===== src/rtl/ifu_mq_pkg.sv =====
// rtl/ifu_mq_pkg.sv - shared types, defaults and helpers for the ifu_mq fetch unit
package ifu_mq_pkg;

    localparam logic [31:0] DEFAULT_RESET_PC = 32'h1c000000;
    localparam int          MAX_FETCH_WIDTH  = 4;

    typedef enum logic [1:0] {
        EXC_ADEF = 2'd0,
        EXC_TLBR = 2'd1,
        EXC_PIF  = 2'd2,
        EXC_PPI  = 2'd3
    } exception_t;

    typedef struct packed {
        logic [MAX_FETCH_WIDTH-1:0][31:0] pc;
        logic [MAX_FETCH_WIDTH-1:0][31:0] inst;
        logic [2:0]                       size;
    } fetch_pkt_t;

    // Word position of addr inside its aligned fetch block.
    function automatic int word_off(input logic [31:0] addr, input int fetch_width);
        return int'((addr >> 2) & 32'(fetch_width - 1));
    endfunction

endpackage


===== src/rtl/ifu_mq_if.sv =====
// rtl/ifu_mq_if.sv - I-side MMU request/response port between ifu_mq and the MMU
interface ifu_mq_if #(
    parameter int FETCH_WIDTH = 2
);
    localparam int SW = $clog2(FETCH_WIDTH + 1);

    logic                         valid;
    logic [31:0]                  addr;
    logic [SW-1:0]                size;
    logic                         addr_ok;
    logic                         data_ok;
    logic [FETCH_WIDTH-1:0][31:0] rdata;
    logic                         tlbr;
    logic                         pif;
    logic                         ppi;

    modport master (
        output valid, addr, size,
        input  addr_ok, data_ok, rdata, tlbr, pif, ppi
    );

    modport slave (
        input  valid, addr, size,
        output addr_ok, data_ok, rdata, tlbr, pif, ppi
    );

endinterface


===== src/rtl/ifu_pc_fifo.sv =====
// rtl/ifu_pc_fifo.sv - synchronous FIFO of in-flight fetch PCs with push, pop, clear and occupancy
module ifu_pc_fifo #(
    parameter int DEPTH = 2,
    parameter int WIDTH = 32
) (
    input  logic                       clk,
    input  logic                       reset,
    input  logic                       push,
    input  logic                       pop,
    input  logic                       clear,
    input  logic [WIDTH-1:0]           din,
    output logic [WIDTH-1:0]           head,
    output logic [$clog2(DEPTH+1)-1:0] occ
);
    localparam int PW = (DEPTH > 1) ? $clog2(DEPTH) : 1;
    localparam int OW = $clog2(DEPTH + 1);

    logic [WIDTH-1:0] mem [DEPTH];
    logic [PW-1:0]    rd_ptr;
    logic [PW-1:0]    wr_ptr;
    logic             do_push;
    logic             do_pop;

    function automatic logic [PW-1:0] ptr_inc(input logic [PW-1:0] p);
        return (p == PW'(DEPTH - 1)) ? '0 : p + PW'(1);
    endfunction

    assign do_pop  = pop && (occ != '0);
    assign do_push = push && ((occ != OW'(DEPTH)) || do_pop);
    assign head    = mem[rd_ptr];

    always_ff @(posedge clk) begin
        if (reset || clear) begin
            rd_ptr <= '0;
            wr_ptr <= '0;
            occ    <= '0;
        end else begin
            if (do_push) begin
                mem[wr_ptr] <= din;
                wr_ptr      <= ptr_inc(wr_ptr);
            end
            if (do_pop) begin
                rd_ptr <= ptr_inc(rd_ptr);
            end
            occ <= occ + OW'(do_push) - OW'(do_pop);
        end
    end

endmodule


===== src/rtl/ifu_mq.sv =====
// rtl/ifu_mq.sv - multi-outstanding instruction fetch unit with kill-counter squash
// Optional IFU_PERF_CNT_EN adds saturating perf counter output ports.
module ifu_mq
    import ifu_mq_pkg::*;
#(
    parameter int          FETCH_WIDTH     = 2,
    parameter int          MAX_OUTSTANDING = 2,
    parameter logic [31:0] RESET_PC        = DEFAULT_RESET_PC
) (
    input  logic                                clk,
    input  logic                                reset,
    input  logic                                ibuf_ready,
    output logic [$clog2(FETCH_WIDTH+1)-1:0]    ibuf_input_size,
    output logic [FETCH_WIDTH-1:0][31:0]        pc,
    output logic [FETCH_WIDTH-1:0][31:0]        inst,
    output logic                                have_exception,
    output exception_t                          exception_type,
    input  logic                                branch_mistaken,
    input  logic [31:0]                         correct_target,
    input  logic                                rewind,
    input  logic [31:0]                         rewind_target,
    input  logic                                raise_exception,
    input  logic [31:0]                         exception_target,
    ifu_mq_if.master                            mmu_i
`ifdef IFU_PERF_CNT_EN
    ,
    output logic [31:0]                         perf_fetch_pkts,
    output logic [31:0]                         perf_killed_resps,
    output logic [31:0]                         perf_stall_cycles
`endif
);
    localparam int          SW       = $clog2(FETCH_WIDTH + 1);
    localparam int          OW       = $clog2(MAX_OUTSTANDING + 1);
    localparam logic [31:0] BLK_MASK = 32'(4 * FETCH_WIDTH - 1);

    logic [31:0]                  fetch_pc;
    logic [31:0]                  fifo_head;
    logic [OW-1:0]                fifo_occ;
    logic [OW-1:0]                kill_cnt;
    logic                         halted;
    logic                         fault_any;
    logic                         room;
    logic                         accept;
    logic                         redirect;
    logic                         live_resp;
    logic                         fault_report;
    logic [31:0]                  redirect_target;
    exception_t                   fault_type;
    int                           head_off;
    logic [FETCH_WIDTH-1:0][31:0] rdata_aligned;

    always_comb begin
        fault_type = EXC_PPI;
        if (fetch_pc[1:0] != 2'b00) fault_type = EXC_ADEF;
        else if (mmu_i.tlbr)        fault_type = EXC_TLBR;
        else if (mmu_i.pif)         fault_type = EXC_PIF;
    end

    always_comb begin
        redirect_target = correct_target;
        if (raise_exception)  redirect_target = exception_target;
        else if (rewind)      redirect_target = rewind_target;
    end

    assign fault_any = (fetch_pc[1:0] != 2'b00) || mmu_i.tlbr || mmu_i.pif || mmu_i.ppi;
    assign room      = (int'(fifo_occ) + int'(kill_cnt)) < MAX_OUTSTANDING;
    assign redirect  = raise_exception || rewind || branch_mistaken;

    assign mmu_i.valid = !reset && !halted && !fault_any && ibuf_ready && (room || mmu_i.data_ok);
    assign mmu_i.addr  = fetch_pc;
    assign mmu_i.size  = SW'(FETCH_WIDTH - word_off(fetch_pc, FETCH_WIDTH));
    assign accept      = mmu_i.valid && mmu_i.addr_ok;

    // Faults wait for an empty pipe so the exception lands behind every older packet.
    assign live_resp    = !reset && mmu_i.data_ok && (kill_cnt == '0) && (fifo_occ != '0);
    assign fault_report = !reset && fault_any && (fifo_occ == '0) && (kill_cnt == '0)
                          && !halted && !redirect;

    assign head_off      = word_off(fifo_head, FETCH_WIDTH);
    assign rdata_aligned = mmu_i.rdata >> (32 * head_off);

    always_comb begin
        ibuf_input_size = '0;
        pc              = '0;
        inst            = '0;
        have_exception  = 1'b0;
        exception_type  = fault_type;
        if (live_resp && !redirect) begin
            ibuf_input_size = SW'(FETCH_WIDTH - head_off);
            for (int k = 0; k < FETCH_WIDTH; k++) begin
                if (k < FETCH_WIDTH - head_off) begin
                    pc[k]   = fifo_head + 32'(4 * k);
                    inst[k] = rdata_aligned[k];
                end
            end
        end else if (fault_report) begin
            have_exception  = 1'b1;
            ibuf_input_size = SW'(1);
            pc[0]           = fetch_pc;
        end
    end

    ifu_pc_fifo #(
        .DEPTH (MAX_OUTSTANDING),
        .WIDTH (32)
    ) u_pc_fifo (
        .clk   (clk),
        .reset (reset),
        .push  (accept && !redirect),
        .pop   (live_resp && !redirect),
        .clear (redirect),
        .din   (fetch_pc),
        .head  (fifo_head),
        .occ   (fifo_occ)
    );

    always_ff @(posedge clk) begin
        if (reset) begin
            fetch_pc <= RESET_PC;
            kill_cnt <= '0;
            halted   <= 1'b0;
        end else if (redirect) begin
            // Everything still owed by the MMU, including this cycle's accept, becomes stale.
            fetch_pc <= redirect_target;
            kill_cnt <= OW'(int'(kill_cnt) + int'(fifo_occ) + int'(accept)
                            - int'(mmu_i.data_ok && ((kill_cnt != '0) || (fifo_occ != '0))));
            halted   <= 1'b0;
        end else begin
            if (accept) begin
                fetch_pc <= (fetch_pc & ~BLK_MASK) + 32'(4 * FETCH_WIDTH);
            end
            if (mmu_i.data_ok && (kill_cnt != '0)) begin
                kill_cnt <= kill_cnt - OW'(1);
            end
            if (fault_report) begin
                halted <= 1'b1;
            end
        end
    end

`ifdef IFU_PERF_CNT_EN
    always_ff @(posedge clk) begin
        if (reset) begin
            perf_fetch_pkts   <= '0;
            perf_killed_resps <= '0;
            perf_stall_cycles <= '0;
        end else begin
            if (live_resp && !redirect && (perf_fetch_pkts != '1)) begin
                perf_fetch_pkts <= perf_fetch_pkts + 32'd1;
            end
            if (mmu_i.data_ok && ((kill_cnt != '0) || redirect) && (perf_killed_resps != '1)) begin
                perf_killed_resps <= perf_killed_resps + 32'd1;
            end
            if (!ibuf_ready && !halted && (perf_stall_cycles != '1)) begin
                perf_stall_cycles <= perf_stall_cycles + 32'd1;
            end
        end
    end
`endif

endmodule


===== src/flat_wrapper.sv =====
// flat-port wrapper written by rule: the top's interface ports become plain ports
module ifu_mq_flat import ifu_mq_pkg::*;
#(
    parameter int          FETCH_WIDTH     = 2,
    parameter int          MAX_OUTSTANDING = 2,
    parameter logic [31:0] RESET_PC        = DEFAULT_RESET_PC
)
  (clk, reset, ibuf_ready, ibuf_input_size, pc, inst, have_exception, exception_type, branch_mistaken, correct_target, rewind, rewind_target, raise_exception, exception_target, mmu_i_valid, mmu_i_addr, mmu_i_size, mmu_i_addr_ok, mmu_i_data_ok, mmu_i_rdata, mmu_i_tlbr, mmu_i_pif, mmu_i_ppi);
  ifu_mq_if #(.FETCH_WIDTH(FETCH_WIDTH)) mmu_i_i ();
  input  logic clk;
  input  logic reset;
  input  logic ibuf_ready;
  output logic [$clog2(FETCH_WIDTH+1)-1:0] ibuf_input_size;
  output logic [FETCH_WIDTH-1:0][31:0] pc;
  output logic [FETCH_WIDTH-1:0][31:0] inst;
  output logic have_exception;
  output exception_t exception_type;
  input  logic branch_mistaken;
  input  logic [31:0] correct_target;
  input  logic rewind;
  input  logic [31:0] rewind_target;
  input  logic raise_exception;
  input  logic [31:0] exception_target;
  output wire logic [$bits(mmu_i_i.valid)-1:0] mmu_i_valid;
  output wire logic [$bits(mmu_i_i.addr)-1:0] mmu_i_addr;
  output wire logic [$bits(mmu_i_i.size)-1:0] mmu_i_size;
  input wire logic [$bits(mmu_i_i.addr_ok)-1:0] mmu_i_addr_ok;
  input wire logic [$bits(mmu_i_i.data_ok)-1:0] mmu_i_data_ok;
  input wire logic [$bits(mmu_i_i.rdata)-1:0] mmu_i_rdata;
  input wire logic [$bits(mmu_i_i.tlbr)-1:0] mmu_i_tlbr;
  input wire logic [$bits(mmu_i_i.pif)-1:0] mmu_i_pif;
  input wire logic [$bits(mmu_i_i.ppi)-1:0] mmu_i_ppi;
  assign mmu_i_valid = mmu_i_i.valid;
  assign mmu_i_addr = mmu_i_i.addr;
  assign mmu_i_size = mmu_i_i.size;
  assign mmu_i_i.addr_ok = mmu_i_addr_ok;
  assign mmu_i_i.data_ok = mmu_i_data_ok;
  assign mmu_i_i.rdata = mmu_i_rdata;
  assign mmu_i_i.tlbr = mmu_i_tlbr;
  assign mmu_i_i.pif = mmu_i_pif;
  assign mmu_i_i.ppi = mmu_i_ppi;
  ifu_mq #(.FETCH_WIDTH(FETCH_WIDTH), .MAX_OUTSTANDING(MAX_OUTSTANDING), .RESET_PC(RESET_PC)) u_core (.clk(clk), .reset(reset), .ibuf_ready(ibuf_ready), .ibuf_input_size(ibuf_input_size), .pc(pc), .inst(inst), .have_exception(have_exception), .exception_type(exception_type), .branch_mistaken(branch_mistaken), .correct_target(correct_target), .rewind(rewind), .rewind_target(rewind_target), .raise_exception(raise_exception), .exception_target(exception_target), .mmu_i(mmu_i_i));
endmodule

===== config.mk =====
export PLATFORM = asap7
export DESIGN_NAME = ifu_mq_flat
export DESIGN_NICKNAME = d
export VERILOG_FILES = /design/src/rtl/ifu_mq_pkg.sv /design/src/rtl/ifu_mq_if.sv /design/src/rtl/ifu_pc_fifo.sv /design/src/rtl/ifu_mq.sv /design/src/flat_wrapper.sv
export SDC_FILE = /design/constraint.sdc
export NUM_CORES = 1
export LEC_CHECK = 0
export BUFFER_PORTS_ARGS = -buffer_cell BUFx2_ASAP7_75t_R
export CAP_MARGIN = 0
export CELL_PAD_IN_SITES_DETAIL_PLACEMENT = 1
export CELL_PAD_IN_SITES_GLOBAL_PLACEMENT = 1
export CORE_ASPECT_RATIO = 0.5
export CORE_MARGIN = 1.5
export CORE_UTILIZATION = 34
export CORNER = TC
export DETAILED_ROUTE_END_ITERATION = 10
export PLACE_DENSITY = 0.89
export REMOVE_ABC_BUFFERS = 1
export SLEW_MARGIN = 15
export SYNTH_ARGS = -nofsm -noshare
export SYNTH_HDL_FRONTEND = slang
export SYNTH_SLANG_ARGS = --single-unit

===== constraint.sdc =====
# times in ps, capacitances in fF
create_clock -name clk -period 310 [get_ports clk]
set_input_delay 15.5 -clock clk [delete_from_list [all_inputs] [get_ports clk]]
set_output_delay 15.5 -clock clk [all_outputs]
set_load 0.5 [all_outputs]

===== asap7_excerpts/config.mk =====
# Excerpt of asap7/config.mk
# A value set with ?= is a default, which the design's own settings replace.
export DONT_USE_CELLS          = *x1p*_ASAP7* *xp*_ASAP7*
export DONT_USE_CELLS          += SDF* ICG*
export MIN_ROUTING_LAYER       ?= M2
export MIN_CLK_ROUTING_LAYER   ?= M4
export MAX_ROUTING_LAYER       ?= M7

===== asap7_excerpts/tech.lef =====
# Excerpt of asap7/lef/asap7_tech_1x_201209.lef
LAYER M1
  TYPE ROUTING ;
  DIRECTION VERTICAL ;
  PITCH 0.036 ;
  WIDTH 0.018 ;
END M1
LAYER M2
  TYPE ROUTING ;
  DIRECTION HORIZONTAL ;
  WIDTH 0.018 ;
  PITCH 0.045 0.036 ;
END M2
LAYER M3
  TYPE ROUTING ;
  DIRECTION VERTICAL ;
  PITCH 0.036 ;
  WIDTH 0.018 ;
END M3
LAYER M4
  TYPE ROUTING ;
  DIRECTION HORIZONTAL ;
  PITCH 0.048 ;
  WIDTH 0.024 ;
END M4
LAYER M5
  TYPE ROUTING ;
  DIRECTION VERTICAL ;
  PITCH 0.048 ;
  WIDTH 0.024 ;
END M5
LAYER M6
  TYPE ROUTING ;
  DIRECTION HORIZONTAL ;
  PITCH 0.064 ;
  WIDTH 0.032 ;
END M6
LAYER M7
  TYPE ROUTING ;
  DIRECTION VERTICAL ;
  PITCH 0.064 ;
  WIDTH 0.032 ;
  TYPE ROUTING ;
  DIRECTION VERTICAL ;
END M7
# Excerpt of asap7/lef/asap7sc7p5t_28_R_1x_220121a.lef
SITE asap7sc7p5t
  CLASS CORE ;
  SIZE 0.054 BY 0.270 ;
END asap7sc7p5t

===== asap7_excerpts/setRC.tcl =====
# Excerpt of asap7/setRC.tcl
# kohm/um and fF/um, for estimates until the routed wires are extracted.
set_layer_rc -layer M2 -resistance 4.62311E-02 -capacitance 1.84542E-01
set_layer_rc -layer M3 -resistance 3.63251E-02 -capacitance 1.53955E-01
set_layer_rc -layer M4 -resistance 2.03083E-02 -capacitance 1.89434E-01
set_layer_rc -layer M5 -resistance 1.93005E-02 -capacitance 1.71593E-01
set_layer_rc -layer M6 -resistance 1.18619E-02 -capacitance 1.76146E-01
set_layer_rc -layer M7 -resistance 1.25311E-02 -capacitance 1.47030E-01
set_wire_rc -signal -resistance 3.23151E-02 -capacitance 1.73323E-01
set_wire_rc -clock -resistance 5.13971E-02 -capacitance 1.44549E-01

===== asap7_excerpts/cells.lib =====
/* Parts of the Liberty data used for synthesis and timing (excerpt, values as in the source).
   Cells: for some kinds of gate, the type with the most total area after synthesis of run 1. Some
   cells of the worst setup path after layout of run 1 are included. Delay tables are given for some
   arcs of that path. Of an arc's conditions, only those that set its delay on the path are kept.
   All files have the units and conditions of the first. Other cells, attributes and tables are
   omitted. */
/* asap7/lib/NLDM/asap7sc7p5t_AO_RVT_TT_nldm_211120.lib.gz */
library (asap7sc7p5t_AO_RVT_TT_nldm_211120) {
  delay_model : table_lookup;
  capacitive_load_unit (1,ff);
  leakage_power_unit : "1pW";
  time_unit : "1ps";
  voltage_unit : "1V";
  input_threshold_pct_fall : 50;
  input_threshold_pct_rise : 50;
  nom_temperature : 25;
  nom_voltage : 0.7;
  output_threshold_pct_fall : 50;
  output_threshold_pct_rise : 50;
  slew_lower_threshold_pct_fall : 10;
  slew_lower_threshold_pct_rise : 10;
  slew_upper_threshold_pct_fall : 90;
  slew_upper_threshold_pct_rise : 90;
  operating_conditions (PVT_0P7V_25C) {
    process : 1;
    temperature : 25;
    voltage : 0.7;
  }
  cell (AO21x1_ASAP7_75t_R) {
    area : 0.08748;
    leakage_power () {
      value : 121.333;
    }
    pin (Y) {
      direction : output;
      function : "(A1 * A2) + (B)";
    }
    pin (A1) {
      direction : input;
      capacitance : 0.556025;
      rise_capacitance : 0.556025;
      fall_capacitance : 0.547479;
    }
    pin (A2) {
      direction : input;
      capacitance : 0.57002;
      rise_capacitance : 0.57002;
      fall_capacitance : 0.56961;
    }
    pin (B) {
      direction : input;
      capacitance : 0.570737;
      rise_capacitance : 0.56451;
      fall_capacitance : 0.570737;
    }
  }
}
/* asap7/lib/NLDM/asap7sc7p5t_INVBUF_RVT_TT_nldm_220122.lib.gz */
library (asap7sc7p5t_INVBUF_RVT_TT_nldm_211120) {
  lu_table_template (delay_template_7x7_x1) {
    variable_1 : input_net_transition;
    variable_2 : total_output_net_capacitance;
  }
  cell (BUFx6f_ASAP7_75t_R) {
    area : 0.1458;
    pin (Y) {
      direction : output;
      function : "A";
      timing () {
        related_pin : "A";
        timing_sense : positive_unate;
        timing_type : combinational;
        cell_fall (delay_template_7x7_x1) {
          index_1 ("5, 10, 20, 40, 80, 160, 320");
          index_2 ("2.88, 5.76, 11.52, 23.04, 46.08, 92.16, 184.32");
          values ( \
            "15.8558, 18.1043, 21.8641, 28.5753, 41.4033, 66.7055, 117.228", \
            "17.6858, 19.9362, 23.7036, 30.4251, 43.2495, 68.5685, 119.083", \
            "21.2604, 23.4789, 27.2467, 33.9522, 46.7578, 72.028, 122.543", \
            "27.2737, 29.6023, 33.501, 40.2615, 53.0502, 78.4474, 128.971", \
            "35.5785, 38.1133, 42.1747, 49.1103, 61.9839, 87.2891, 137.748", \
            "46.8189, 49.6562, 54.0969, 61.3466, 74.2953, 99.6163, 150.213", \
            "62.2754, 65.5446, 70.569, 78.3292, 91.6669, 116.761, 167" \
          );
        }
      }
    }
    pin (A) {
      direction : input;
      capacitance : 1.20287;
      rise_capacitance : 1.20169;
      fall_capacitance : 1.20287;
    }
  }
}
/* asap7/lib/NLDM/asap7sc7p5t_OA_RVT_TT_nldm_211120.lib.gz */
library (asap7sc7p5t_OA_RVT_TT_nldm_211120) {
  lu_table_template (delay_template_7x7_x1) {
    variable_1 : input_net_transition;
    variable_2 : total_output_net_capacitance;
  }
  cell (OA21x2_ASAP7_75t_R) {
    area : 0.10206;
    leakage_power () {
      value : 177.822;
    }
    pin (Y) {
      direction : output;
      function : "(A1 * B) + (A2 * B)";
      timing () {
        related_pin : "B";
        timing_sense : positive_unate;
        timing_type : combinational;
        when : "(A1 * !A2)";
        cell_fall (delay_template_7x7_x1) {
          index_1 ("5, 10, 20, 40, 80, 160, 320");
          index_2 ("1.44, 2.88, 5.76, 11.52, 23.04, 46.08, 92.16");
          values ( \
            "16.9089, 19.8966, 25.0504, 34.6623, 53.4749, 90.9577, 165.795", \
            "18.7101, 21.695, 26.8477, 36.534, 55.3382, 92.8392, 167.642", \
            "22.3075, 25.2924, 30.4652, 40.0904, 58.9273, 96.4172, 171.268", \
            "28.3945, 31.4929, 36.7573, 46.3906, 65.257, 102.726, 177.593", \
            "36.7889, 40.1235, 45.6043, 55.4034, 74.2957, 111.751, 186.578", \
            "48.1863, 51.918, 57.7729, 67.7989, 86.6876, 124.128, 198.964", \
            "63.6884, 67.9923, 74.4557, 84.8882, 103.901, 141.344, 216.153" \
          );
        }
      }
    }
    pin (A1) {
      direction : input;
      capacitance : 0.554684;
      rise_capacitance : 0.547145;
      fall_capacitance : 0.554684;
    }
    pin (A2) {
      direction : input;
      capacitance : 0.584891;
      rise_capacitance : 0.583924;
      fall_capacitance : 0.584891;
    }
    pin (B) {
      direction : input;
      capacitance : 0.572654;
      rise_capacitance : 0.572654;
      fall_capacitance : 0.565111;
    }
  }
}
/* asap7/lib/NLDM/asap7sc7p5t_SEQ_RVT_TT_nldm_220123.lib */
library (asap7sc7p5t_SEQ_RVT_TT_nldm_220123) {
  cell (DFFHQNx1_ASAP7_75t_R) {
    area : 0.2916;
    leakage_power () {
      value : 229.737;
    }
    pin (QN) {
      direction : output;
      function : "IQN";
    }
    pin (CLK) {
      direction : input;
      capacitance : 0.474736;
      rise_capacitance : 0.474467;
      fall_capacitance : 0.474736;
    }
    pin (D) {
      direction : input;
      capacitance : 0.558822;
      rise_capacitance : 0.558822;
      fall_capacitance : 0.555706;
    }
    ff (IQN,IQNN) {
      clocked_on : "CLK";
      next_state : "!D";
    }
  }
}
/* asap7/lib/NLDM/asap7sc7p5t_SIMPLE_RVT_TT_nldm_211120.lib.gz */
library (asap7sc7p5t_SIMPLE_RVT_TT_nldm_211120) {
  lu_table_template (delay_template_7x7_x1) {
    variable_1 : input_net_transition;
    variable_2 : total_output_net_capacitance;
  }
  cell (AND2x2_ASAP7_75t_R) {
    area : 0.08748;
    leakage_power () {
      value : 149.786;
    }
    pin (Y) {
      direction : output;
      function : "(A * B)";
    }
    pin (A) {
      direction : input;
      capacitance : 0.483326;
      rise_capacitance : 0.483326;
      fall_capacitance : 0.470103;
    }
    pin (B) {
      direction : input;
      capacitance : 0.526322;
      rise_capacitance : 0.526025;
      fall_capacitance : 0.526322;
    }
  }
  cell (NAND2x1_ASAP7_75t_R) {
    area : 0.08748;
    leakage_power () {
      value : 91.2355;
    }
    pin (Y) {
      direction : output;
      function : "(!A) + (!B)";
    }
    pin (A) {
      direction : input;
      capacitance : 0.990183;
      rise_capacitance : 0.990183;
      fall_capacitance : 0.953971;
    }
    pin (B) {
      direction : input;
      capacitance : 0.990331;
      rise_capacitance : 0.988843;
      fall_capacitance : 0.990331;
    }
  }
  cell (OR3x1_ASAP7_75t_R) {
    area : 0.08748;
    pin (Y) {
      direction : output;
      function : "(A) + (B) + (C)";
      timing () {
        related_pin : "C";
        timing_sense : positive_unate;
        timing_type : combinational;
        cell_fall (delay_template_7x7_x1) {
          index_1 ("5, 10, 20, 40, 80, 160, 320");
          index_2 ("0.72, 1.44, 2.88, 5.76, 11.52, 23.04, 46.08");
          values ( \
            "27.9606, 31.5357, 37.4773, 47.77, 66.8839, 104.335, 178.991", \
            "29.074, 32.6708, 38.621, 48.8835, 68.0187, 105.477, 180.134", \
            "31.1625, 34.7543, 40.6799, 50.9759, 70.111, 107.56, 182.219", \
            "34.8504, 38.4776, 44.4442, 54.7112, 73.8859, 111.315, 185.969", \
            "40.131, 43.9123, 50.0861, 60.5315, 79.814, 117.305, 191.944", \
            "47.9471, 51.9898, 58.5046, 69.3361, 88.8213, 126.511, 201.259", \
            "60.1479, 64.6324, 71.6151, 82.9485, 102.859, 140.383, 215.225" \
          );
        }
      }
    }
    pin (A) {
      direction : input;
      capacitance : 0.591509;
      rise_capacitance : 0.591509;
      fall_capacitance : 0.589412;
    }
    pin (B) {
      direction : input;
      capacitance : 0.553062;
      rise_capacitance : 0.541743;
      fall_capacitance : 0.553062;
    }
    pin (C) {
      direction : input;
      capacitance : 0.553348;
      rise_capacitance : 0.540973;
      fall_capacitance : 0.553348;
    }
  }
}

Use of the excerpt's cells after synthesis of run 1
{ "synth_cells_by_type": {"columns": ["cell_type", "count", "area_um2"], "rows": [
  ["DFFHQNx1", 104, 30.326],
  ["AND2x2", 143, 12.510],
  ["OA21x2", 103, 10.512],
  ["AO21x1", 97, 8.486],
  ["NAND2x1", 73, 6.386],
  ["OR3x1", 32, 2.799],
  ["BUFx6f", 2, 0.292],
  ["other types (27)", 403, 40.562],
  ["total", 957, 111.872]
]} }

Cell delays on the worst setup path of the routed design of run 1
Loads are pin plus wire capacitance. Wire resistance can move a delay away from a plain table lookup.
{ "layout_path_start": {"path_kind": "register -> output", "launch_clock_arrival_ps": 58.9} }
{ "layout_arcs": {"columns": ["cell_type", "arc", "edges", "input_wire_delay_ps", "input_transition_ps", "fanout", "load_cap_fF", "arc_delay_ps", "out_arrival_ps"], "rows": [
  ["DFFHQNx1", "CLK->QN", "rise->fall", 0.0, 22.2, 1, 1.25, 54.8, 113.8],
  ["BUFx6f", "A->Y", "fall->fall", 0.0, 23.1, 8, 9.14, 25.8, 139.7],
  ["OR5x1", "E->Y", "fall->fall", 1.6, 17.4, 1, 0.74, 48.0, 189.3],
  ["OA21x2", "B->Y", "fall->fall", 0.1, 16.0, 2, 1.59, 21.1, 210.5],
  ["OR5x1", "B->Y", "fall->fall", 0.2, 11.9, 2, 2.09, 49.4, 260.1],
  ["OR3x1", "C->Y", "fall->fall", 0.3, 26.9, 2, 2.01, 38.3, 298.7],
  ["OR5x1", "A->Y", "fall->fall", 0.3, 21.4, 1, 1.26, 43.4, 342.4],
  ["AOI21x1", "A2->Y", "fall->rise", 0.1, 20.3, 1, 1.53, 17.5, 360.1],
  ["BUFx3", "A->Y", "rise->rise", 0.3, 22.0, 1, 1.23, 20.5, 380.9]
]} }
{ "layout_capture": {"arrival_time_ps": 381.1, "required_ps": 294.5, "slack_ps": -86.6} }

==> impl_metrics.env, run 1 <==
export IMPL_drive_gt1_frac=0.649
export IMPL_worst_setup_path_type="flop to output port"
export IMPL_grt_busiest_layer="M3"
export IMPL_cts_inserted_buffers=9
export IMPL_crit_path_end_kind="output port"
export IMPL_netlist_area_um2=112
export IMPL_peakVddDrop_mv=3.24
export IMPL_cts_path_max_buffers=2
export IMPL_htree_levels=3
export IMPL_avgSynthCellArea_um2=0.117
export IMPL_multiInputGateArea_um2=77.0
export IMPL_hold_viol_final=0
export IMPL_overflow=0
export IMPL_path_buf_inv=2
export IMPL_max_cap_violations=0
export IMPL_core_area_um2=325
export IMPL_area_delta_synth_final_pct=51.0
export IMPL_async_flop_share=0
export IMPL_leakagePower_nw=221
export IMPL_wl_per_cell_um=3.86
export IMPL_m3_usage=0.260
export IMPL_final_cells=1544
export IMPL_critPathArrivalTime_ps=381
export IMPL_critPathMaxStageDelay_ps=55
export IMPL_grt_use_total=0.120
export IMPL_grt_setup_unrepaired="yes"
export IMPL_slew_headroom=0.560
export IMPL_violations="setup timing"
export IMPL_switching_share=0.285
export IMPL_finalCritPeriodShare=1.28
export IMPL_drc=0
export IMPL_num_vias=13100
export IMPL_grt_pass1_vias=11200
export IMPL_required_ps=295
export IMPL_rows=47
export IMPL_dr_pass1_iters=5
export IMPL_grt_max_degree=45
export IMPL_cts_clk_slew_worst_paths_ps=22
export IMPL_internal_power_mw=0.808
export IMPL_diodes=0
export IMPL_fillCellCount=2231
export IMPL_m4_usage=0.0356
export IMPL_grt_pass1_wl_um=6710
export IMPL_tightest_slew_ps=141
export IMPL_fin_nets=1592
export IMPL_die_h_um=15.8
export IMPL_synthCells=957
export IMPL_critPathLaunchType="flop"
export IMPL_regArea_um2=30.3
export IMPL_switching_power_mw=0.322
export IMPL_ys_ff_latch=104
export IMPL_utilization=0.520
export IMPL_initial_core_util=0.344
export IMPL_final_cell_mix="BUFx2 (259), BUFx3 (181), AND2x2 (118), DFFHQNx1 (104), OA21x2 (103)"
export IMPL_fin_ws_ps=-86.6
export IMPL_status="finished with violations"
export IMPL_cts_tree="built"
export IMPL_path_common_cell="OR5x1"
export IMPL_cts_root_buffer_cell="BUFx8"
export IMPL_fin_crit_ps=397
export IMPL_netlist_cell_type_count=34
export IMPL_final_setup_viol_count=219
export IMPL_gp_congestion=0.606
export IMPL_hold_class="primary input to flop"
export IMPL_ys_warn_count=1
export IMPL_critPathTopFamily="simple AND/OR/NAND/NOR gates"
export IMPL_power_density_nw_per_um2=6690
export IMPL_crit_fanout=8
export IMPL_cp_cell_sequence="BUFx6f > OR5x1 > OA21x2 > OR5x1 > OR3x1 > OR5x1 > AOI21x1 > BUFx3"
export IMPL_comb_power_share=0.265
export IMPL_ant_nets=0
export IMPL_insertion_delay_ps=59
export IMPL_grt_use_m2=0.222
export IMPL_seqPwrFrac=0.382
export IMPL_pwr_share_clk=0.352
export IMPL_synthFlopType="DFFHQNx1"
export IMPL_drt_iter0_drc=313
export IMPL_slew_violations=0
export IMPL_crit_slowest_cell="DFFHQNx1"
export IMPL_io_buffer_count=338
export IMPL_die_x_um=28.7
export IMPL_cts_sinks=104
export IMPL_final_common_cell="BUFx2"
export IMPL_yosysSeqAreaShare=0.271
export IMPL_p_total_mw=1.13
export IMPL_max_clock_freq_mhz=2520
export IMPL_totalWireLength_um=5950
export IMPL_post_place_cells=1450
export IMPL_post_drt_via_cell_ratio=8.46
export IMPL_die_area_um2=453
export IMPL_dp_hpwl_um=3470
export IMPL_io_pins=339
export IMPL_finalClockSkew_ps=4.35
[per-layer routing]
layer	vias up	wire length, um
M7	-	0
M1	4241	-
M2	6931	1580
M6	0	0
M4	487	800
M5	4	608
M3	1401	2960
[final cells by class]
type	instances	area share
Clock buffer	14	0.0204
Clock inverter	2	0.00104
Inverter	70	0.0186
Multi-Input combinational cell	702	0.456
Sequential cell	104	0.179
Tap cell	118	0.0204
Timing Repair Buffer	534	0.304
[worst reg2reg max path: cells and delay by family (launching register included)]
| family | cells | stage delay, ps |
|---|---|---|
| simple gates | 4 | 145 |
| buf+inv | 4 | 101 |
| compound gates | 2 | 55 |
| flops | 1 | 58 |
[path summary, 6_finish.rpt]
check                                  start                           to  slack, ps  depth (start not counted)
hold / removal           exception_target[7]         u_core.mmu_i.addr[7]          4                          3
setup reg to reg     u_core.u_pc_fifo.occ[1]  u_core.u_pc_fifo.mem[0][29]        -60                         10
hold reg to reg   u_core.u_pc_fifo.mem[0][0]   u_core.u_pc_fifo.mem[0][0]         55                          1
setup / recovery                        flop                       pc[58]        -87                          8
[kinds of logic after synthesis]
group / share of synthesized area
compound gates: 0.325
xor+xnor: 0.0159
fa+ha+maj: 0.00117
buf+inv: 0.0931
flops: 0.271
simple gates: 0.294
[cells in the mapped netlist (16+ instances only)]
| cell type | instances | area [um^2] |
|---|---|---|
| OA211x2 | 20 | 2.33 |
| AO221x1 | 28 | 4.08 |
| OR2x2 | 16 | 1.40 |
| OAI22x1 | 31 | 4.52 |
| INVx1 | 70 | 3.06 |
| OR4x1 | 21 | 2.14 |
| AO21x1 | 97 | 8.49 |
| NOR2x1 | 44 | 3.85 |
| DFFHQNx1 | 104 | 30.3 |
| OA21x2 | 103 | 10.5 |
| OAI21x1 | 17 | 1.98 |
| AND3x1 | 16 | 1.40 |
| BUFx2 | 64 | 4.67 |
| NAND2x1 | 73 | 6.39 |
| OR3x1 | 32 | 2.80 |
| AND2x2 | 143 | 12.5 |
[state kept, by name (all words and copies together) (netlist names), named ones only]
name / cells
u_core.u_pc_fifo.mem: 64
u_core.mmu_i.addr: 32
u_core.kill_cnt: 2
u_core.u_pc_fifo.occ: 2
u_core.halted: 1
u_core.u_pc_fifo.rd_ptr: 1
u_core.u_pc_fifo.wr_ptr: 1
[metrics by stage]
step                      hold slack, ps  instance area (um^2)  setup TNS [ps]  setup slack [ps]
after floorplan                     10.2                   105          -46338              -362
after global placement              52.8                   144            -372             -26.4
after detailed placement            53.3                   144            -615             -29.9
after CTS                           2.77                   153           -6675             -77.3
after global routing               0.537                   169          -11303             -90.7
final                               3.82                   169           -9839             -86.6
[power by group through the flow]
stage               combinational, mW  sequential [mW]  clock [mW]
CTS                             0.274            0.430       0.386
floorplan                       0.144            0.451           0
detailed placement              0.264            0.445           0
finish                          0.300            0.432       0.398
global route                    0.305            0.433       0.403
global placement                0.260            0.444           0
[repair_timing]
action                     in CTS  in global routing
setup buffers                  13                 39
hold endpoints to repair        7                  0
hold buffers                    7                  0
gates cloned                    9                 20
gates resized for setup        92                257
pin swaps                      41                 38
setup endpoints to repair     187                204
(Power assumes the default switching activity.)
==> inputs of run 2 (changes only) <==
--- a/config.mk
+++ b/config.mk
@@ -9,7 +9,7 @@
 export CAP_MARGIN = 0
 export CELL_PAD_IN_SITES_DETAIL_PLACEMENT = 1
 export CELL_PAD_IN_SITES_GLOBAL_PLACEMENT = 1
-export CORE_ASPECT_RATIO = 0.5
+export CORE_ASPECT_RATIO = 0.7
 export CORE_MARGIN = 1.5
 export CORE_UTILIZATION = 34
 export CORNER = TC
==> run 2 against run 1 <==
  * The run still ends with setup timing unresolved
  * Critical path type unchanged
  * Count of clock-buffer cells in the layout decreased by 4
  * Power decreased by 8.4%
  * Sequential power about the same
  * Flip-flop and latch count unchanged
  * Hold slack improved by 2.1 ps
  * Register-to-register slack improved by 32 ps
  * First-iteration DRC count decreased by 39%
  * Via count decreased by 5.8%
==> impl_metrics.env, run 2 (same netlist as run 1, synthesis figures left out) <==
export IMPL_status="finished with violations"
export IMPL_violations="setup timing"
export IMPL_whs_ps=5.91
export IMPL_max_clock_freq_mhz=2480
export IMPL_leakagePower_nw=229
export IMPL_final_setup_viol_count=196
export IMPL_die_h_um=18.2
export IMPL_overflow=0
export IMPL_r2r_end="u_core.u_pc_fifo.mem[1][22]"
export IMPL_final_common_cell="BUFx3"
export IMPL_post_drt_via_cell_ratio=7.97
export IMPL_setup_worst_path_end="pc[58]"
export IMPL_initial_core_util=0.348
export IMPL_drc=0
export IMPL_io_pins=339
export IMPL_max_cap_violations=0
export IMPL_cts_root_buffer_cell="BUFx8"
export IMPL_regArea_um2=30.3
export IMPL_fin_crit_ps=402
export IMPL_tightest_slew_ps=124
export IMPL_dp_hpwl_um=3530
export IMPL_fin_ws_ps=-92.4
export IMPL_diodes=0
export IMPL_finalCritPeriodShare=1.30
export IMPL_dr_pass1_iters=4
export IMPL_htree_levels=3
export IMPL_num_vias=12300
export IMPL_grt_setup_unrepaired="yes"
export IMPL_rr_worst_depth=8
export IMPL_die_x_um=24.7
export IMPL_hold_viol_final=0
export IMPL_crit_fanout=5
export IMPL_crit_path_end_kind="output port"
export IMPL_gp_congestion=0.628
export IMPL_r2r_setup_slack_ps=-29
export IMPL_insertion_delay_ps=60
export IMPL_critPathArrivalTime_ps=387
export IMPL_cts_path_max_buffers=2
export IMPL_slew_violations=0
export IMPL_dpl_cell_area_um2=144
export IMPL_design_area_um2=173
export IMPL_worstReg2RegStart="u_core.mmu_i.addr[0]"
export IMPL_largest_register="u_core.u_pc_fifo.mem"
export IMPL_tns_ps=-8626
export IMPL_cts_inserted_buffers=9
export IMPL_cts_sinks=104
export IMPL_cts_clk_slew_worst_paths_ps=23
export IMPL_grt_pass1_vias=11600
export IMPL_totalWireLength_um=5450
export IMPL_rows=55
export IMPL_finalClockSkew_ps=5.24
export IMPL_fillCellCount=2241
export IMPL_critPathLaunchType="flop"
export IMPL_peakVddDrop_mv=4.06
export IMPL_required_ps=295
export IMPL_worst_setup_path_type="flop to output port"
export IMPL_grt_use_total=0.139
export IMPL_drt_iter0_drc=192
export IMPL_hold_class="primary input to flop"
export IMPL_core_area_um2=322
export IMPL_grt_max_degree=42
export IMPL_slew_headroom=0.613
export IMPL_power_density_nw_per_um2=6000
export IMPL_cts_tree="built"
export IMPL_drive_gt1_frac=0.656
export IMPL_wl_per_cell_um=3.53
export IMPL_area_delta_synth_final_pct=54.3
export IMPL_fin_nets=1600
export IMPL_grt_pass1_wl_um=7550
export IMPL_largest_reg_flops=64
export IMPL_ant_nets=0
export IMPL_final_cell_mix="BUFx3 (222), BUFx2 (219), DFFHQNx1 (104), OA21x2 (103), AO21x1 (95)"
export IMPL_die_area_um2=449
export IMPL_io_buffer_count=338
export IMPL_multiInputGateArea_um2=79.9
run 2: cell types whose count changed in the layout (fill, tap and decap cells not counted), moves of 39 or more:
cell	delta
BUFx3	+41
AND2x2	-39
BUFx2	-40
AND2x4	+39
run 2: area by class of cell:
class	instances	share of cell area
clock buffers	10	0.0103
flip-flops and latches	104	0.176
inverters	70	0.0189
multi-input cells	703	0.463
repair buffers	541	0.308
clock inverters	6	0.00507
well taps	110	0.0186
run 2: stage by stage:
step / utilization / setup slack (ps) / power [mW] / std cells
2_1_floorplan: - / -362 / 0.595 / 876
3_3_place_gp: 0.449 / -40.4 / 0.705 / 1451
3_5_place_dp: 0.449 / -44.1 / 0.710 / 1451
4_1_cts: 0.527 / -82.5 / 1.02 / 1539
5_1_grt: 0.537 / -98.1 / 1.05 / 1544
6_report: 0.537 / -92.4 / 1.04 / 1544
run 2: metal layers:
metal | track usage | vias up | routed length [um]
M3 | 0.277 | 1229 | 2490
M1 | - | 4259 | -
M4 | 0.0850 | 259 | 968
M2 | 0.272 | 6560 | 1640
M7 | 0 | - | 0
M5 | 0.0483 | 4 | 352
M6 | 0 | 0 | 1
run 2: worst min-delay path by stage:
stage                       endpoint  depth (start not counted)            startpoint
5_1_grt         u_core.mmu_i.addr[7]                          3   exception_target[7]
3_3_place_gp   u_core.mmu_i.addr[16]                          3  exception_target[16]
3_5_place_dp   u_core.mmu_i.addr[16]                          3  exception_target[16]
2_1_floorplan  u_core.mmu_i.addr[12]                          1                 reset
4_1_cts                u_core.halted                          3                 reset
6_report        u_core.mmu_i.addr[7]                          3   exception_target[7]
run 2: worst max-delay path, cell delays in order, from the launching register on:
cell and delay [ps]:
DFFHQNx1 67, BUFx6f 29, OR5x1 39, OA21x2 20, OR5x1 54, OR3x1 38
OR5x1 46, AOI21x1 14, BUFx3 18
run 2: repair_timing:
action | 4_1_cts | 5_1_grt
cloned | 27 | 2
endpoints found under the setup margin | 203 | 212
hold endpoints to repair | 8 | 0
hold buffers | 8 | 0
gates resized for setup | 393 | 80
pin swaps | 69 | 65
setup buffers | 37 | 25
run 2: power breakdown:
part           switching (mW)  total [mW]  leakage [nW]  internal (mW)
Combinational           0.142       0.312           203          0.169
Clock                   0.166       0.293          3.38          0.127
Sequential             0.0148       0.431          22.6          0.416
Total                   0.323        1.04           229          0.713
==> inputs of run 3 (changes only) <==
--- a/config.mk
+++ b/config.mk
@@ -7,11 +7,9 @@
 export LEC_CHECK = 0
 export BUFFER_PORTS_ARGS = -buffer_cell BUFx2_ASAP7_75t_R
 export CAP_MARGIN = 0
-export CELL_PAD_IN_SITES_DETAIL_PLACEMENT = 1
-export CELL_PAD_IN_SITES_GLOBAL_PLACEMENT = 1
 export CORE_ASPECT_RATIO = 0.7
 export CORE_MARGIN = 1.5
-export CORE_UTILIZATION = 34
+export CORE_UTILIZATION = 46
 export CORNER = TC
 export DETAILED_ROUTE_END_ITERATION = 10
 export PLACE_DENSITY = 0.89
==> run 3 against run 2 <==
  * The flow still finishes with violations (setup timing)
  * Via count decreased by 1.7%
  * Die area down 23%
  * Flip-flop and latch count unchanged
  * Sequential power about the same
  * Final area down 6.1%
  * First-iteration DRC count increased by 43%
  * Utilization increased by 15 points
  * Critical path depth grew 1
  * Clock skew increased by 0.66 ps
  * Critical endpoint unchanged
==> impl_metrics.env, run 3 (same netlist as run 1, synthesis figures left out) <==
export IMPL_drc=0
export IMPL_post_drt_via_cell_ratio=7.89
export IMPL_worstHoldStart="correct_target[11]"
export IMPL_min_path_cells=5
export IMPL_htree_levels=3
export IMPL_cts_clk_slew_worst_paths_ps=33
export IMPL_rows=47
export IMPL_final_common_cell="BUFx2"
export IMPL_r2r_end="u_core.u_pc_fifo.mem[1][7]"
export IMPL_cts_root_buffer_cell="BUFx4"
export IMPL_gp_congestion=0.618
export IMPL_m4_usage=0.0836
export IMPL_initial_core_util=0.475
export IMPL_totalWireLength_um=4400
export IMPL_worstReg2RegStart="u_core.mmu_i.addr[1]"
export IMPL_cts_tree="built"
export IMPL_rr_worst_depth=8
export IMPL_final_cell_mix="BUFx2 (342), BUFx3 (144), AND2x2 (124), DFFHQNx1 (104), OA21x2 (103)"
export IMPL_hold_viol_final=0
export IMPL_dr_pass1_iters=4
export IMPL_fin_ws_ps=-105
export IMPL_r2r_setup_slack_ps=-39
export IMPL_crit_slowest_cell="DFFHQNx1"
export IMPL_max_clock_freq_mhz=2410
export IMPL_pwr_share_clk=0.248
export IMPL_m3_usage=0.223
export IMPL_crit_path_end_kind="output port"
export IMPL_overflow=0
export IMPL_wl_per_cell_um=2.87
export IMPL_leakagePower_nw=200
export IMPL_fillCellCount=1015
export IMPL_drive_gt1_frac=0.632
export IMPL_hold_class="primary input to flop"
export IMPL_switching_share=0.301
export IMPL_grt_use_total=0.128
export IMPL_grt_use_m2=0.286
export IMPL_seqPwrFrac=0.447
export IMPL_cts_inserted_buffers=9
export IMPL_p_total_mw=0.962
export IMPL_slew_violations=0
export IMPL_ant_nets=0
export IMPL_finalClockSkew_ps=5.91
export IMPL_grt_pass1_wl_um=5620
export IMPL_peakVddDrop_mv=2.67
export IMPL_cts_path_max_buffers=2
export IMPL_tightest_slew_ps=112
export IMPL_status="finished with violations"
export IMPL_violations="setup timing"
export IMPL_required_ps=295
export IMPL_largest_register="u_core.u_pc_fifo.mem"
export IMPL_finalCritPeriodShare=1.34
export IMPL_die_area_um2=347
export IMPL_power_density_nw_per_um2=5940
export IMPL_dp_hpwl_um=3050
export IMPL_largest_reg_flops=64
export IMPL_comb_power_share=0.305
export IMPL_area_delta_synth_final_pct=44.8
export IMPL_core_area_um2=236
export IMPL_crit_fanout=11
export IMPL_worst_setup_path_type="flop to output port"
export IMPL_diodes=0
export IMPL_internal_power_mw=0.672
export IMPL_fin_crit_ps=415
export IMPL_grt_pass1_vias=10300
export IMPL_fin_nets=1607
export IMPL_critPathArrivalTime_ps=399
export IMPL_io_pins=339
export IMPL_slew_headroom=0.649
export IMPL_grt_max_degree=42
export IMPL_grt_setup_unrepaired="yes"
export IMPL_cts_sinks=104
export IMPL_final_setup_viol_count=203
export IMPL_num_vias=12100
export IMPL_insertion_delay_ps=70
export IMPL_die_x_um=21.6
export IMPL_io_buffer_count=338
export IMPL_critPathLaunchType="flop"
export IMPL_grt_busiest_layer="M2"
export IMPL_holdPathEnd="u_core.mmu_i.addr[11]"
export IMPL_drt_iter0_drc=275
export IMPL_switching_power_mw=0.290
export IMPL_cp_cell_sequence="BUFx6f > BUFx4f > AND2x2 > AO21x1 > OR4x1 > OR3x1 > OR5x1 > AOI21x1 > BUFx3"
export IMPL_utilization=0.687
export IMPL_critPathMaxStageDelay_ps=66
export IMPL_die_h_um=16.0
export IMPL_max_cap_violations=0
==> run 3: worst max path at each step <==
stage                     start  endpoint  slack [ps]  cells after the start
after global placement     flop    pc[58]         -41                      8
final                      flop    pc[58]        -105                      9
after global routing       flop    pc[58]        -109                      8
after floorplan            flop  inst[32]        -362                      5
after detailed placement   flop    pc[58]         -42                      8
after CTS                  flop  inst[27]         -98                     10
==> run 3: through the flow <==
| stage | instances | hold slack, ps | setup WS (ps) | setup TNS, ps | area, um^2 |
|---|---|---|---|---|---|
| final | 1535 | 3.02 | -105 | -12113 | 162 |
| after CTS | 1482 | 0.0227 | -98.4 | -12102 | 148 |
| after global routing | 1535 | -1.59 | -109 | -13568 | 162 |
| after floorplan | 876 | 10.2 | -362 | -46338 | 105 |
| after detailed placement | 1428 | 51.4 | -42.3 | -2757 | 143 |
| after global placement | 1428 | 50.5 | -40.6 | -2310 | 143 |
==> run 3: power by group through the flow <==
stage	Sequential, mW	Clock, mW	Combinational [mW]
after global placement	0.445	0	0.254
final	0.430	0.238	0.294
after global routing	0.431	0.247	0.303
after floorplan	0.451	0	0.144
after CTS	0.428	0.235	0.269
after detailed placement	0.445	0	0.257
==> run 3: critical path: cells and delay by family (launching register included) <==
kind	cells	cell delay, ps
AO/OA/AOI/OAI	2	38
flip-flops	1	66
buffers and inverters	3	70
AND/OR/NAND/NOR	4	149
==> run 3: area by class of cell <==
type,count,area (um^2),area share
clock buffer,12,1.44,0.00891
tap,94,2.74,0.0169
multi-input combinational,703,75.1,0.463
timing repair buffer,548,48.8,0.301
clock inverter,4,0.408,0.00252
sequential,104,30.3,0.187
inverter,70,3.19,0.0197
==> run 3: what timing repair did <==
item                       4_1_cts  5_1_grt
pin swaps                       17       42
setup buffers                    3       33
hold buffers                    34        3
hold endpoints to repair        22        3
gates cloned                     1       19
setup endpoints to repair      198      209
gates resized for setup         19      190
==> run 3: metal layers <==
| metal | wire, um | vias up | part of all wire |
|---|---|---|---|
| M7 | 0 | - | 0 |
| M6 | 1 | 0 | 0.00023 |
| M5 | 241 | 6 | 0.055 |
| M4 | 963 | 250 | 0.22 |
| M3 | 1910 | 1430 | 0.44 |
| M2 | 1280 | 6147 | 0.29 |
| M1 | - | 4273 | - |
